File: src/rtl/alu_pkg.sv
// Shared constants for the registered ALU: operation codes for the
// arithmetic and logic groups and the group-select values on l.
package alu_pkg;

  // Arithmetic group (l = 0)
  localparam logic [1:0] OP_INC  = 2'b00; // a + cin
  localparam logic [1:0] OP_NEG  = 2'b01; // ~a + 1 + cin
  localparam logic [1:0] OP_ADD  = 2'b10; // a + b + cin
  localparam logic [1:0] OP_INC1 = 2'b11; // a + 1 + cin

  // Logic group (l = 1)
  localparam logic [1:0] OP_AND  = 2'b00;
  localparam logic [1:0] OP_OR   = 2'b01;
  localparam logic [1:0] OP_XOR  = 2'b10;
  localparam logic [1:0] OP_NOT  = 2'b11;

  // Group select
  localparam logic SEL_ARITH = 1'b0;
  localparam logic SEL_LOGIC = 1'b1;

endpackage

File: src/rtl/alu_adder.sv
// Combinational WIDTH-bit adder with carry-in. Produces the sum and the
// carry out of the MSB; with ALU_OVF_EN defined it also exposes the carry
// into the MSB so the top level can form the signed-overflow flag.
module alu_adder #(
  parameter int WIDTH = 4
) (
  input  logic [WIDTH-1:0] x,
  input  logic [WIDTH-1:0] y,
  input  logic             ci,
  output logic [WIDTH-1:0] sum,
  output logic             cout
`ifdef ALU_OVF_EN
  ,
  output logic             cmsb
`endif
);

`ifdef ALU_OVF_EN
  logic [WIDTH-1:0] low;
  logic [1:0]       high;

  // Split the add at the MSB so the carry into it is visible
  always_comb begin
    low  = {1'b0, x[WIDTH-2:0]} + {1'b0, y[WIDTH-2:0]} + {{(WIDTH-1){1'b0}}, ci};
    cmsb = low[WIDTH-1];
    high = {1'b0, x[WIDTH-1]} + {1'b0, y[WIDTH-1]} + {1'b0, cmsb};
    sum  = {high[0], low[WIDTH-2:0]};
    cout = high[1];
  end
`else
  // Plain WIDTH+1 bit sum; the top bit is the carry out
  always_comb begin
    {cout, sum} = {1'b0, x} + {1'b0, y} + {{WIDTH{1'b0}}, ci};
  end
`endif

endmodule

File: src/rtl/alu_core.sv
// Registered WIDTH-bit ALU (execute stage): four arithmetic ops with
// carry-in, four logic ops, and Z/C/S flags, one cycle of latency.
// Optional feature macro ALU_OVF_EN adds the signed-overflow output v.
module alu_core
  import alu_pkg::*;
#(
  parameter int WIDTH = 4
) (
  input  logic             clk,
  input  logic             rst,
  input  logic [WIDTH-1:0] a,
  input  logic [WIDTH-1:0] b,
  input  logic             cin,
  input  logic [1:0]       op,
  input  logic             l,
  output logic [WIDTH-1:0] r,
  output logic             z,
  output logic             c,
  output logic             s
`ifdef ALU_OVF_EN
  ,
  output logic             v
`endif
);

  localparam logic [WIDTH-1:0] ONE = {{(WIDTH-1){1'b0}}, 1'b1};

  function automatic logic zero_flag(input logic [WIDTH-1:0] val);
    return (val == '0);
  endfunction

  function automatic logic sign_flag(input logic [WIDTH-1:0] val);
    return val[WIDTH-1];
  endfunction

  logic [WIDTH-1:0] x_p0;
  logic [WIDTH-1:0] y_p0;
  logic [WIDTH-1:0] sum_p0;
  logic             cout_p0;
  logic [WIDTH-1:0] logic_p0;
  logic [WIDTH-1:0] r_p0;
  logic             c_p0;

  // ---- stage p0: operand mux, adder, logic unit, result select ----

  // Map each arithmetic op onto a single x + y + cin addition
  always_comb begin
    x_p0 = a;
    y_p0 = '0;
    unique case (op)
      OP_INC:  begin x_p0 = a;  y_p0 = '0;  end
      OP_NEG:  begin x_p0 = ~a; y_p0 = ONE; end
      OP_ADD:  begin x_p0 = a;  y_p0 = b;   end
      OP_INC1: begin x_p0 = a;  y_p0 = ONE; end
      default: begin x_p0 = a;  y_p0 = '0;  end
    endcase
  end

`ifdef ALU_OVF_EN
  logic cmsb_p0;
  logic v_p0;

  alu_adder #(.WIDTH(WIDTH)) u_adder (
    .x    (x_p0),
    .y    (y_p0),
    .ci   (cin),
    .sum  (sum_p0),
    .cout (cout_p0),
    .cmsb (cmsb_p0)
  );
`else
  alu_adder #(.WIDTH(WIDTH)) u_adder (
    .x    (x_p0),
    .y    (y_p0),
    .ci   (cin),
    .sum  (sum_p0),
    .cout (cout_p0)
  );
`endif

  // Bitwise logic unit; cin plays no part here
  always_comb begin
    logic_p0 = '0;
    unique case (op)
      OP_AND:  logic_p0 = a & b;
      OP_OR:   logic_p0 = a | b;
      OP_XOR:  logic_p0 = a ^ b;
      OP_NOT:  logic_p0 = ~a;
      default: logic_p0 = '0;
    endcase
  end

  // Pick the group result; carry is only meaningful for arithmetic
  always_comb begin
    r_p0 = sum_p0;
    c_p0 = cout_p0;
    if (l == SEL_LOGIC) begin
      r_p0 = logic_p0;
      c_p0 = 1'b0;
    end
  end

`ifdef ALU_OVF_EN
  // Signed overflow: carry into MSB differs from carry out of MSB
  always_comb begin
    v_p0 = 1'b0;
    if (l == SEL_ARITH) begin
      v_p0 = cmsb_p0 ^ cout_p0;
    end
  end
`endif

  // ---- stage p1: output registers (flags derived from the same r) ----

  // Register result and flags together so they always describe one op
  always_ff @(posedge clk or posedge rst) begin
    if (rst) begin
      r <= '0;
      z <= 1'b1;
      c <= 1'b0;
      s <= 1'b0;
    end else begin
      r <= r_p0;
      z <= zero_flag(r_p0);
      c <= c_p0;
      s <= sign_flag(r_p0);
    end
  end

`ifdef ALU_OVF_EN
  // Overflow flag register, cleared with the rest of the outputs
  always_ff @(posedge clk or posedge rst) begin
    if (rst) begin
      v <= 1'b0;
    end else begin
      v <= v_p0;
    end
  end
`endif

endmodule

File: config.mk
export PLATFORM = ihp-sg13g2
export DESIGN_NAME = alu_core
export DESIGN_NICKNAME = d
export VERILOG_FILES = /design/src/rtl/alu_pkg.sv /design/src/rtl/alu_adder.sv /design/src/rtl/alu_core.sv
export SDC_FILE = /design/constraint.sdc
export NUM_CORES = 1
export LEC_CHECK = 0
export CORE_UTILIZATION = 40
export CTS_CLUSTER_DIAMETER = 200
export DETAILED_ROUTE_END_ITERATION = 6
export DONT_BUFFER_PORTS = 1
export PLACE_DENSITY = 0.59
export SYNTH_ARGS = -nofsm -noshare
export SYNTH_HDL_FRONTEND = slang
export SYNTH_SLANG_ARGS = --single-unit
File: constraint.sdc
create_clock -name clk -period 1.1 [get_ports clk]
set_input_delay 0 -clock clk [delete_from_list [all_inputs] [get_ports clk]]
set_output_delay 0 -clock clk [all_outputs]
set_load 0.005 [all_outputs]
After elaboration in Yosys (flattened, before gate mapping). Cells that the tools add are included.

$add $sub $neg: 2. Eq/ne operators: 3. Multiplexer cells: 5. Bitwise gates (word level): 4. Reductions and logical operators: 4.

Operators with widths (count): $pmux 4 s4 (1); $pmux 4 s3 (1); $pmux 4 s2 (1); $add 4x4->5 (1); $add 5x1->5 (1); $and 4x4->4 (1); $eq 2x2->1 const B (2); $logic_not 4->1 (1); $mux 4 (1); $not 4->4 (1); $or 4x4->4 (1); $xor 4x4->4 (1); $reduce_or 3->1 (1); $eq 2x1->1 const B (1); $logic_not 2->1 (1); $reduce_or 2->1 (1); $mux 1 (1).

Register bits: 7. Bits of input ports: 14. Output and inout bits: 7. Word-level logic and storage cells: 22.

Logic depth before layout (Yosys ltp). Gate-level depths: netlist (run 1).

Word-level depth: 7. Mapped depth: 9.

By module. Synthesis (run 1) repeated with hierarchy kept, for this count alone.

Cell total of the unflattened synthesis: 82. Area, all modules: 1103.1 sq um.

Modules (own cells, without submodules): alu_core (instances 1, cells an instance 61, area each 860.0 sq um, sequential area each 293.9 sq um); alu_adder (instances 1, cells an instance 21, area each 243.1 sq um, sequential area each 0.0 sq um).

Least setup slack after synthesis (run 1). OpenSTA, ideal clock, no wires.

Path kind: input -> register. Start point: input port op[0]. End point: register z. Setup time: 0.124 ns. Data arrival time: 0.996 ns. Path slack: -0.020 ns. Stages: 8. Buffers on the path: 0. Cell sequence: or2_1 > a221oi_1 > nor4_1 > nand3b_1 > and2_1 > nor4_1 > nor4_2 > or4_1.

Cells in the longest elaborated chain, start to end: 7. Elaborated cells between the ends (all ways): 13. Those cells by class: 2 x add/sub; 3 x eq/ne; 4 x mux; 4 x reduce/logical.

RTL lines: start, declared (line alu_core.sv:14) `input logic [1:0] op,`; $eq 2x2->1, or another cell as far along (line alu_core.sv:50, alu_core.sv:84); $reduce_or 3->1 (no source line) or $reduce_or 2->1 (tied branches); $pmux 4 s2 or $pmux 4 s3 (tied branches) (line alu_core.sv:50) `unique case (op)`; $add 4x4->5 (line alu_adder.sv:33) `{cout, sum} = {1'b0, x} + {1'b0, y} + {{WIDTH{1'b0}}, ci};`; $add 5x1->5 (line alu_adder.sv:33); $mux 4 * (line alu_core.sv:97) `if (l == SEL_LOGIC) begin`; via r_p0[2] (line alu_core.sv:41) `logic [WIDTH-1:0] r_p0;`; $logic_not 4->1 * (line alu_core.sv:29) `return (val == '0);`; end signal, assigned (line alu_core.sv:124) `z <= zero_flag(r_p0);`; end, declared (line alu_core.sv:17) `output logic z,`.

Mark *: on every way through the listed nets, which the timed path passes. The rest lies on a longest branch.

Final worst setup path (run 1).
Start point: input port op[1]. End point: register z.

The elaborated chain is that of the path after synthesis.

==> impl_metrics.py, run 1 <==
metrics = {
    "timing": {
        "tns_ns": 0,
        "worst_slew_pin_slew_ns": 0.234,
        "period_share": 0.962,
        "final-hold-violation-count": 0,
        "maxSlewViolCount": 0,
        "fmax_ghz": 0.945,
        "period_needed_ns": 1.06,
        "drv_fanout": 0,
        "setup_ws_ns": 0.0420,
        "rsz0062_at_grt": "yes",
        "relSlewSlack": 0.907,
        "setup_violations": 0,
    },
    "grt": {
        "grt_max_degree": 25,
        "grt_remaining_overflow": 0,
        "antenna_found_initial": 0,
        "grt_pass1_wl_microns": 7010,
        "grt_pass1_vias": 1147,
        "grt_usage": 0.0580,
    },
    "floorplan": {
        "die_x_microns": 102,
        "die_h_microns": 102,
        "coreArea_sq_um": 4260,
        "start_util": 0.420,
        "rows": 17,
        "io_pins": 21,
        "die-area_sq_um": 10400,
        "tap_cells": 0,
    },
    "critical_path": {
        "crit_path_cell_trace": "inv_1 > buf_1 > nor4_1 > nand3_1 > nand3b_1 > a221oi_1 > o21ai_1 > nand4_1 > or4_1",
        "crit_family": "simple AND/OR/NAND/NOR gates",
        "worst_path_max_delay_cell": "nor4_1",
        "arrival_ns": 1.08,
        "path_buf_inv": 2,
        "crit_type": "in2reg",
        "start_kind": "input pin",
        "worstPathMaxFanout": 22,
        "cp-end-kind": "flop",
        "cp.required_ns": 1.12,
        "slowest_delay_ns": 0.24,
    },
    "cells_and_area": {
        "diodes": 0,
        "area_growth_pct": 9.95,
        "drive_gt1_frac": 0.0815,
        "nNetsFinal": 200,
    },
    "detailed_routing": {
        "dr_wl_metal3_microns": 1770,
        "metal2_length_microns": 2260,
        "wl_per_cell_microns": 22.8,
        "dr.first_iter.drc_count": 117,
        "vias": 1196,
        "wl_microns": 4200,
        "first_pass_iters": 4,
        "avgViaCountPerCell": 6.50,
        "wl_metal4_microns": 160,
        "ant_nets": 0,
        "drc_errors": 0,
    },
    "clock_tree": {
        "numCtsBuffers": 3,
        "clk_pin_slew_ns": 0.03,
        "cts_tree": "done",
        "cts_sinks": 6,
        "clock_path_buffers": 2,
        "root_buffer": "buf_2",
        "htreeDepth": 1,
    },
    "yosys": {
        "yosysSeqAreaShare": 0.164,
        "avgSynthCellArea_sq_um": 11.3,
        "yosysTopAreaCellShare": 0.164,
        "synthesis.nets": 172,
        "yosysUniqueCellTypes": 30,
        "synthTopCellsByArea": "dfrbpq_1 16%, nor2_1 8.1%, o21ai_1 8.1%",
        "syn_area_sq_um": 1790,
        "yosys_warnings": 1,
        "synth-seq-cells": 6,
        "synth_largest_area_cell": "dfrbpq_1",
        "syn-instance-count": 158,
    },
    "placement": {
        "dp_slack_ns": -0.169,
        "place.gp.congestion": 0.491,
        "port_buffers": 0,
        "dpl.hpwl_microns": 3190,
    },
    "pwr": {
        "p_leak_nw": 145,
        "p_clk_frac": 0.154,
        "power.internal_uw": 473,
        "p_per_area_nw_per_um2": 320,
        "peakVddDrop_mv": 2.04,
        "total_power_uw": 629,
        "p_comb_frac": 0.328,
        "p_switching_uw": 155,
        "p_sw_frac": 0.247,
        "pwr-share-seq": 0.518,
    },
    "run": {
        "drv_cap": 0,
    },
    "outcome": {
        "status": "completed",
    },
    "hold_path": {
        "hp-class": "in2reg",
    },
}
-- cells by family (layout without fill, tap and decap cells) --
kind of cell / count (synthesis) / count (layout) / share of synthesized area
xor+xnor: 1 / 1 / 0.00812
simple gates: 86 / 86 / 0.442
flops: 6 / 6 / 0.164
mux: 3 / 3 / 0.0305
buf+inv: 19 / 45 / 0.105
compound gates: 43 / 43 / 0.251
-- power groups by stage --
stage / registers [mW] / logic [mW] / clock network (mW)
after global placement: 0.329 / 0.188 / 0
after CTS: 0.326 / 0.202 / 0.0992
final: 0.326 / 0.207 / 0.0968
after global routing: 0.328 / 0.230 / 0.108
after detailed placement: 0.329 / 0.192 / 0
after floorplan: 0.325 / 0.171 / 0
-- final timing paths --
check,cells past startpoint,slack [ns],from,endpoint
max,9,0.04,op[1],z
min,2,0.005,op[0],r[1]
max in group asynchronous,1,0.98,rst,r[0]
min in group asynchronous,1,0.10,rst,r[3]
-- synth_stat cells (all sizes together) --
cell	n
a21o	6
a21oi	13
a221oi	4
a22oi	4
and2	3
and3	2
buf	10
dfrbpq	6
inv	9
mux2	3
nand2	14
nand2b	5
nand3	12
nand3b	4
nand4	5
nor2	20
nor2b	5
nor3	4
nor4	4
o21ai	16
or2	6
or4	2
xnor2	1
-- flip-flops by register name, indices dropped and copies added (netlist names) --
signal / count
z: 1
r: 4
c: 1
-- what timing repair did --
action / in CTS / in global routing
setup buffers: 1 / 0
gates cloned: 0 / 0
pin swaps: 0 / 5
setup endpoints to repair: 1 / 2
hold buffers: 2 / 0
resized for setup: 0 / 2
endpoints found under the hold margin: 1 / 0
-- cells in the final DEF, fill, tap and decap left out, types with 3 or more instances in the layout --
cell and n:
a22oi_1 4, dfrbpq_1 6, o21ai_1 16, a21oi_1 11, a21o_1 5, or2_1 5, nand2_1 13, mux2_1 3
nand4_1 5, buf_1 28, inv_1 9, buf_2 5, nor2_1 20, a221oi_1 4, nand3_1 12, nand3b_1 4
nor3_1 4, nor2b_1 4, and2_1 3, nand2b_1 4
-- layout make-up --
cell class	instances	area, sq um
inverter	9	49.0
fill	295	2290
timing repair buffer	33	269
sequential	6	294
multi-input combinational	133	1330
clock buffer	3	27.2
-- layer usage --
| metal | vias to the layer above | part of all wire | GRT usage |
|---|---|---|---|
| Metal3 | 42 | 0.42 | 0.0808 |
| Metal2 | 539 | 0.54 | 0.163 |
| Metal4 | 0 | 0.038 | 0 |
| Metal1 | 615 | - | - |
| Metal5 | - | 0 | 0 |
-- stage by stage --
stage | cells | utilization | cell area [sq um] | hold WS [ns]
6_report | 184 | 0.462 | 1970 | 0.00504
3_3_place_gp | 178 | 0.442 | 1880 | 0.0723
5_1_grt | 184 | 0.462 | 1970 | 0.0229
2_1_floorplan | 158 | - | 1800 | 0.134
4_1_cts | 184 | 0.460 | 1960 | 0.00520
3_5_place_dp | 178 | 0.442 | 1880 | 0.0746
(Power assumes the default switching activity.)
==> run 2, diff against run 1 <==
- CELL_PAD_IN_SITES_DETAIL_PLACEMENT: default -> 1
- CELL_PAD_IN_SITES_GLOBAL_PLACEMENT: default -> 2
- CORE_UTILIZATION: 40 -> 34
- PLACE_DENSITY: 0.59 -> 0.8
==> run 2 against run 1 <==
- flip-flop and latch count did not move
- cell count rose by 1.6%
- die area grew 11%
- worst setup slack worse by 0.0024 ns
- critical path type unchanged
- total power is 9.5% higher
- sequential share of layout area fell by 0.44 points
- the run now ends with hold timing unresolved
- via count is 2.0% higher
- global-route usage is 0.067 points higher
- critical endpoint unchanged
- hold slack got worse by 0.0083 ns
- maximum frequency decreased by 0.22%
==> impl_metrics.py, run 2 (synthesis results as in run 1) <==
metrics = {
    "outcome": {
        "status": "finished, violations left",
        "failed_checks": "hold timing",
    },
    "clock_tree": {
        "numCtsBuffers": 3,
        "cts_sinks": 6,
        "htreeDepth": 1,
        "clk_pin_slew_ns": 0.03,
        "root_buffer": "buf_4",
        "clock_path_buffers": 2,
        "cts_tree": "done",
    },
    "cells_and_area": {
        "area_growth_pct": 13.3,
        "regMostFlops": "r",
        "drive_gt1_frac": 0.0963,
        "layout_common_cells": "31 x buf_1, 20 x nor2_1, 16 x o21ai_1",
        "top_regs": "r: 4 flops, c: 1 flops, z: 1 flops",
        "nNetsFinal": 203,
        "utilization": 0.413,
        "diodes": 0,
        "mostFrequentLayoutCell": "buf_1",
        "largest_register_ffs": 4,
    },
    "floorplan": {
        "die-area_sq_um": 11600,
        "io_pins": 21,
        "die_h_microns": 108,
        "die_x_microns": 108,
        "rows": 18,
        "start_util": 0.365,
        "tap_cells": 0,
        "coreArea_sq_um": 4900,
    },
    "hold_path": {
        "hold_start": "a[0]",
        "hp-class": "in2reg",
    },
    "timing": {
        "drv_fanout": 0,
        "rsz0062_at_grt": "yes",
        "setup_violations": 0,
        "final-hold-violation-count": 1,
        "maxSlewViolCount": 0,
        "holdWs_ns": -0.00326,
        "period_needed_ns": 1.06,
        "worst_slew_pin_slew_ns": 0.199,
        "fmax_ghz": 0.943,
        "period_share": 0.964,
        "relSlewSlack": 0.921,
    },
    "critical_path": {
        "critPathLaunch": "a[0]",
        "start_kind": "input pin",
        "arrival_ns": 1.10,
        "crit_type": "in2reg",
        "cp.required_ns": 1.14,
        "cp-end-kind": "flop",
        "worstPathMaxFanout": 14,
    },
    "placement": {
        "place.gp.congestion": 0.459,
        "port_buffers": 0,
        "dpl.hpwl_microns": 3640,
    },
    "pwr": {
        "p_comb_frac": 0.316,
        "power.internal_uw": 523,
        "p_clk_frac": 0.211,
        "peakVddDrop_mv": 1.66,
        "p_switching_uw": 165,
        "p_sw_frac": 0.240,
        "p_per_area_nw_per_um2": 340,
        "p_leak_nw": 165,
        "pwr-share-seq": 0.473,
    },
    "run": {
        "drv_cap": 0,
    },
    "detailed_routing": {
        "vias": 1220,
        "first_pass_iters": 4,
        "dr.first_iter.drc_count": 75,
        "wl_per_cell_microns": 26.1,
        "wl_microns": 4870,
        "avgViaCountPerCell": 6.52,
        "ant_nets": 0,
        "drc_errors": 0,
    },
    "grt": {
        "grt_remaining_overflow": 0,
        "grt_usage": 0.0587,
        "grt_pass1_vias": 1225,
        "grt_max_degree": 25,
        "antenna_found_initial": 0,
        "grt_pass1_wl_microns": 7690,
    },
}
-- run 2: changes by cell type in the layout (fill, tap and decap cells not counted), sizes merged --
cell  previous run  this run
buf             34        37
-- run 2: worst paths after layout --
check | end | slack, ns | depth (start not counted)
max | z | 0.04 | 8
min | r[0] | -0.003 | 2
max in group asynchronous | r[1] | 0.99 | 1
min in group asynchronous | z | 0.09 | 1
-- run 2: power by group through the flow --
stage	sequential, mW	clock (mW)	combinational (mW)
floorplan	0.325	0	0.171
global placement	0.329	0	0.189
detailed placement	0.329	0	0.195
CTS	0.327	0.149	0.201
global route	0.329	0.159	0.242
finish	0.326	0.145	0.218
-- run 2: final cells by class --
class / count / area [sq um]
inverter: 9 / 49.0
multi-input combinational: 133 / 1350
clock buffer: 3 / 43.5
timing repair buffer: 36 / 290
fill: 392 / 2870
sequential: 6 / 294
-- run 2: worst max-delay path, cell delays in order --
cell     delay, ns
nor2b_2       0.07
o21ai_1       0.11
nand4_1       0.20
a21oi_2       0.15
or2_2         0.14
a21o_2        0.07
nand4_1       0.16
or4_1         0.19
-- run 2: metrics by stage --
stage | setup WS [ns] | total power, mW | cells | area (sq um) | TNS [ns]
detailed placement | -0.119 | 0.525 | 179 | 1890 | -0.258
finish | 0.0397 | 0.689 | 187 | 2020 | 0
global placement | -0.119 | 0.518 | 179 | 1890 | -0.216
floorplan | 0.00108 | 0.497 | 158 | 1800 | 0
CTS | 0.0444 | 0.677 | 184 | 1960 | 0
global route | -0.0777 | 0.730 | 187 | 2020 | -0.0954
-- run 2: what timing repair did --
action                                 4_1_cts  5_1_grt
setup buffers                                0        4
hold buffers                                 2        0
setup endpoints to repair                    0        3
gates resized for setup                      0        6
endpoints found under the hold margin        1        0
-- run 2: per-layer routing --
metal | wire [microns] | global-route usage | vias up
Metal1 | - | - | 627
Metal2 | 2700 | 0.164 | 559
Metal3 | 1960 | 0.0808 | 31
Metal4 | 195 | 0 | 3
Metal5 | 13 | 0 | -
==> run 3, diff against run 2 <==
- CAP_MARGIN: default -> 20
- CORE_UTILIZATION: 34 -> 37
- PLACE_DENSITY: 0.8 -> 0.83
- SLEW_MARGIN: default -> 20
- clock period: 1.1 -> 1 ns (I/O delays scaled with it)
==> run 3 against run 2 <==
- the flow finishes with violations (setup timing)
- non-clock buffer count unchanged
- flip-flop and latch count is the same
- sequential share of layout area is the same
- critical path type unchanged
- clock-buffer cell count stayed put
==> impl_metrics.py, run 3 (synthesis results as in run 1) <==
metrics = {
    "hold_path": {
        "hp-class": "in2reg",
    },
    "detailed_routing": {
        "metal2_length_microns": 2580,
        "wl_metal4_microns": 178,
        "first_pass_iters": 4,
        "ant_nets": 0,
        "vias": 1250,
        "wl_microns": 4710,
        "dr.first_iter.drc_count": 70,
        "wl_per_cell_microns": 25.2,
        "dr_wl_metal3_microns": 1950,
        "avgViaCountPerCell": 6.68,
        "drc_errors": 0,
    },
    "cells_and_area": {
        "largest_register_ffs": 4,
        "diodes": 0,
        "instances_no_fill": 187,
        "regMostFlops": "r",
        "nNetsFinal": 203,
        "layout_common_cells": "28 x buf_1, 18 x nor2_1, 16 x o21ai_1",
        "design_area_sq_um": 2020,
        "drive_gt1_frac": 0.118,
        "area_growth_pct": 13.3,
        "mostFrequentLayoutCell": "buf_1",
        "top_regs": "r: 4 flops, c: 1 flops, z: 1 flops",
    },
    "floorplan": {
        "coreArea_sq_um": 4700,
        "die_h_microns": 105,
        "rows": 18,
        "die_x_microns": 105,
        "tap_cells": 0,
        "start_util": 0.380,
        "die-area_sq_um": 10900,
        "io_pins": 21,
    },
    "grt": {
        "grt_usage": 0.0627,
        "grt_max_degree": 25,
        "grt_remaining_overflow": 0,
        "grt_pass1_vias": 1252,
        "grt_pass1_wl_microns": 7940,
        "antenna_found_initial": 0,
    },
    "critical_path": {
        "critPathLaunch": "op[0]",
        "crit_type": "in2reg",
        "start_kind": "input pin",
        "cp-end-kind": "flop",
        "crit_end": "z",
        "worstPathMaxFanout": 24,
        "cp.required_ns": 1.03,
        "arrival_ns": 1.06,
    },
    "timing": {
        "maxSlewViolCount": 0,
        "worst_slew_pin_slew_ns": 0.169,
        "setup_ws_ns": -0.0384,
        "relSlewSlack": 0.933,
        "rsz0062_at_grt": "yes",
        "setup_violations": 2,
        "period_share": 1.04,
        "final-hold-violation-count": 0,
        "period_needed_ns": 1.04,
        "drv_fanout": 0,
        "fmax_ghz": 0.963,
        "holdWs_ns": 0.00716,
    },
    "placement": {
        "dpl.hpwl_microns": 3710,
        "port_buffers": 0,
        "dpl_cell_area_sq_um": 1900,
        "dp_slack_ns": -0.231,
        "place.gp.congestion": 0.460,
        "dp.cells": 180,
    },
    "clock_tree": {
        "clock_path_buffers": 2,
        "cts_tree": "done",
        "htreeDepth": 1,
        "numCtsBuffers": 3,
        "cts_sinks": 6,
        "clk_pin_slew_ns": 0.03,
        "root_buffer": "buf_2",
    },
    "pwr": {
        "peakVddDrop_mv": 1.54,
        "p_per_area_nw_per_um2": 346,
        "p_leak_nw": 149,
    },
    "outcome": {
        "status": "finished, violations left",
        "failed_checks": "setup timing",
    },
    "run": {
        "drv_cap": 0,
    },
}
-- run 3: what timing repair did --
| action | 4_1_cts | 5_1_grt |
|---|---|---|
| setup endpoints to repair | 2 | 4 |
| resized for setup | 2 | 5 |
| hold buffers | 2 | 0 |
| pin swaps | 4 | 5 |
| endpoints found under the hold margin | 1 | 0 |
| setup buffers | 3 | 1 |
-- run 3: worst min path at each step --
stage               from  slack, ns  cells after the start  endpoint
floorplan           a[3]       0.13                      2      r[3]
global placement       l       0.07                      1         c
detailed placement     l       0.07                      1         c
CTS                 a[0]       0.01                      2      r[0]
global route        a[0]       0.01                      2      r[0]
finish              a[0]      0.007                      2      r[0]
-- run 3: layer usage --
| metal | vias up | GRT usage | share of wire |
|---|---|---|---|
| Metal4 | 0 | 0 | 0.038 |
| Metal2 | 596 | 0.176 | 0.55 |
| Metal5 | - | 0 | 0 |
| Metal3 | 30 | 0.0872 | 0.41 |
| Metal1 | 624 | - | - |
-- run 3: cell type report --
cell class,instances,area [sq um]
Clock buffer,3,27.2
Fill cell,399,2680
Inverter,9,49.0
Multi-Input combinational cell,133,1360
Sequential cell,6,294
Timing Repair Buffer,36,296
-- run 3: power by group --
part	internal (mW)	switching (mW)
clock	0.0587	0.0471
combinational	0.116	0.122
sequential	0.350	0.00864
-- run 3: stage by stage --
stage	TNS, ns	power [mW]	util
final	-0.0503	0.701	0.431
after global routing	-0.164	0.745	0.431
after CTS	-0.0185	0.702	0.427
after detailed placement	-0.476	0.581	0.404
after global placement	-0.357	0.570	0.404
after floorplan	-0.0978	0.546	-
-- run 3: critical path, cell delays in order --
cell and delay, ns:
or2_1 0.11, a221oi_1 0.17, nor4_2 0.06, nand3b_1 0.11
buf_4 0.10, mux2_1 0.13, nand3_1 0.10, nor4_2 0.15
or4_1 0.12
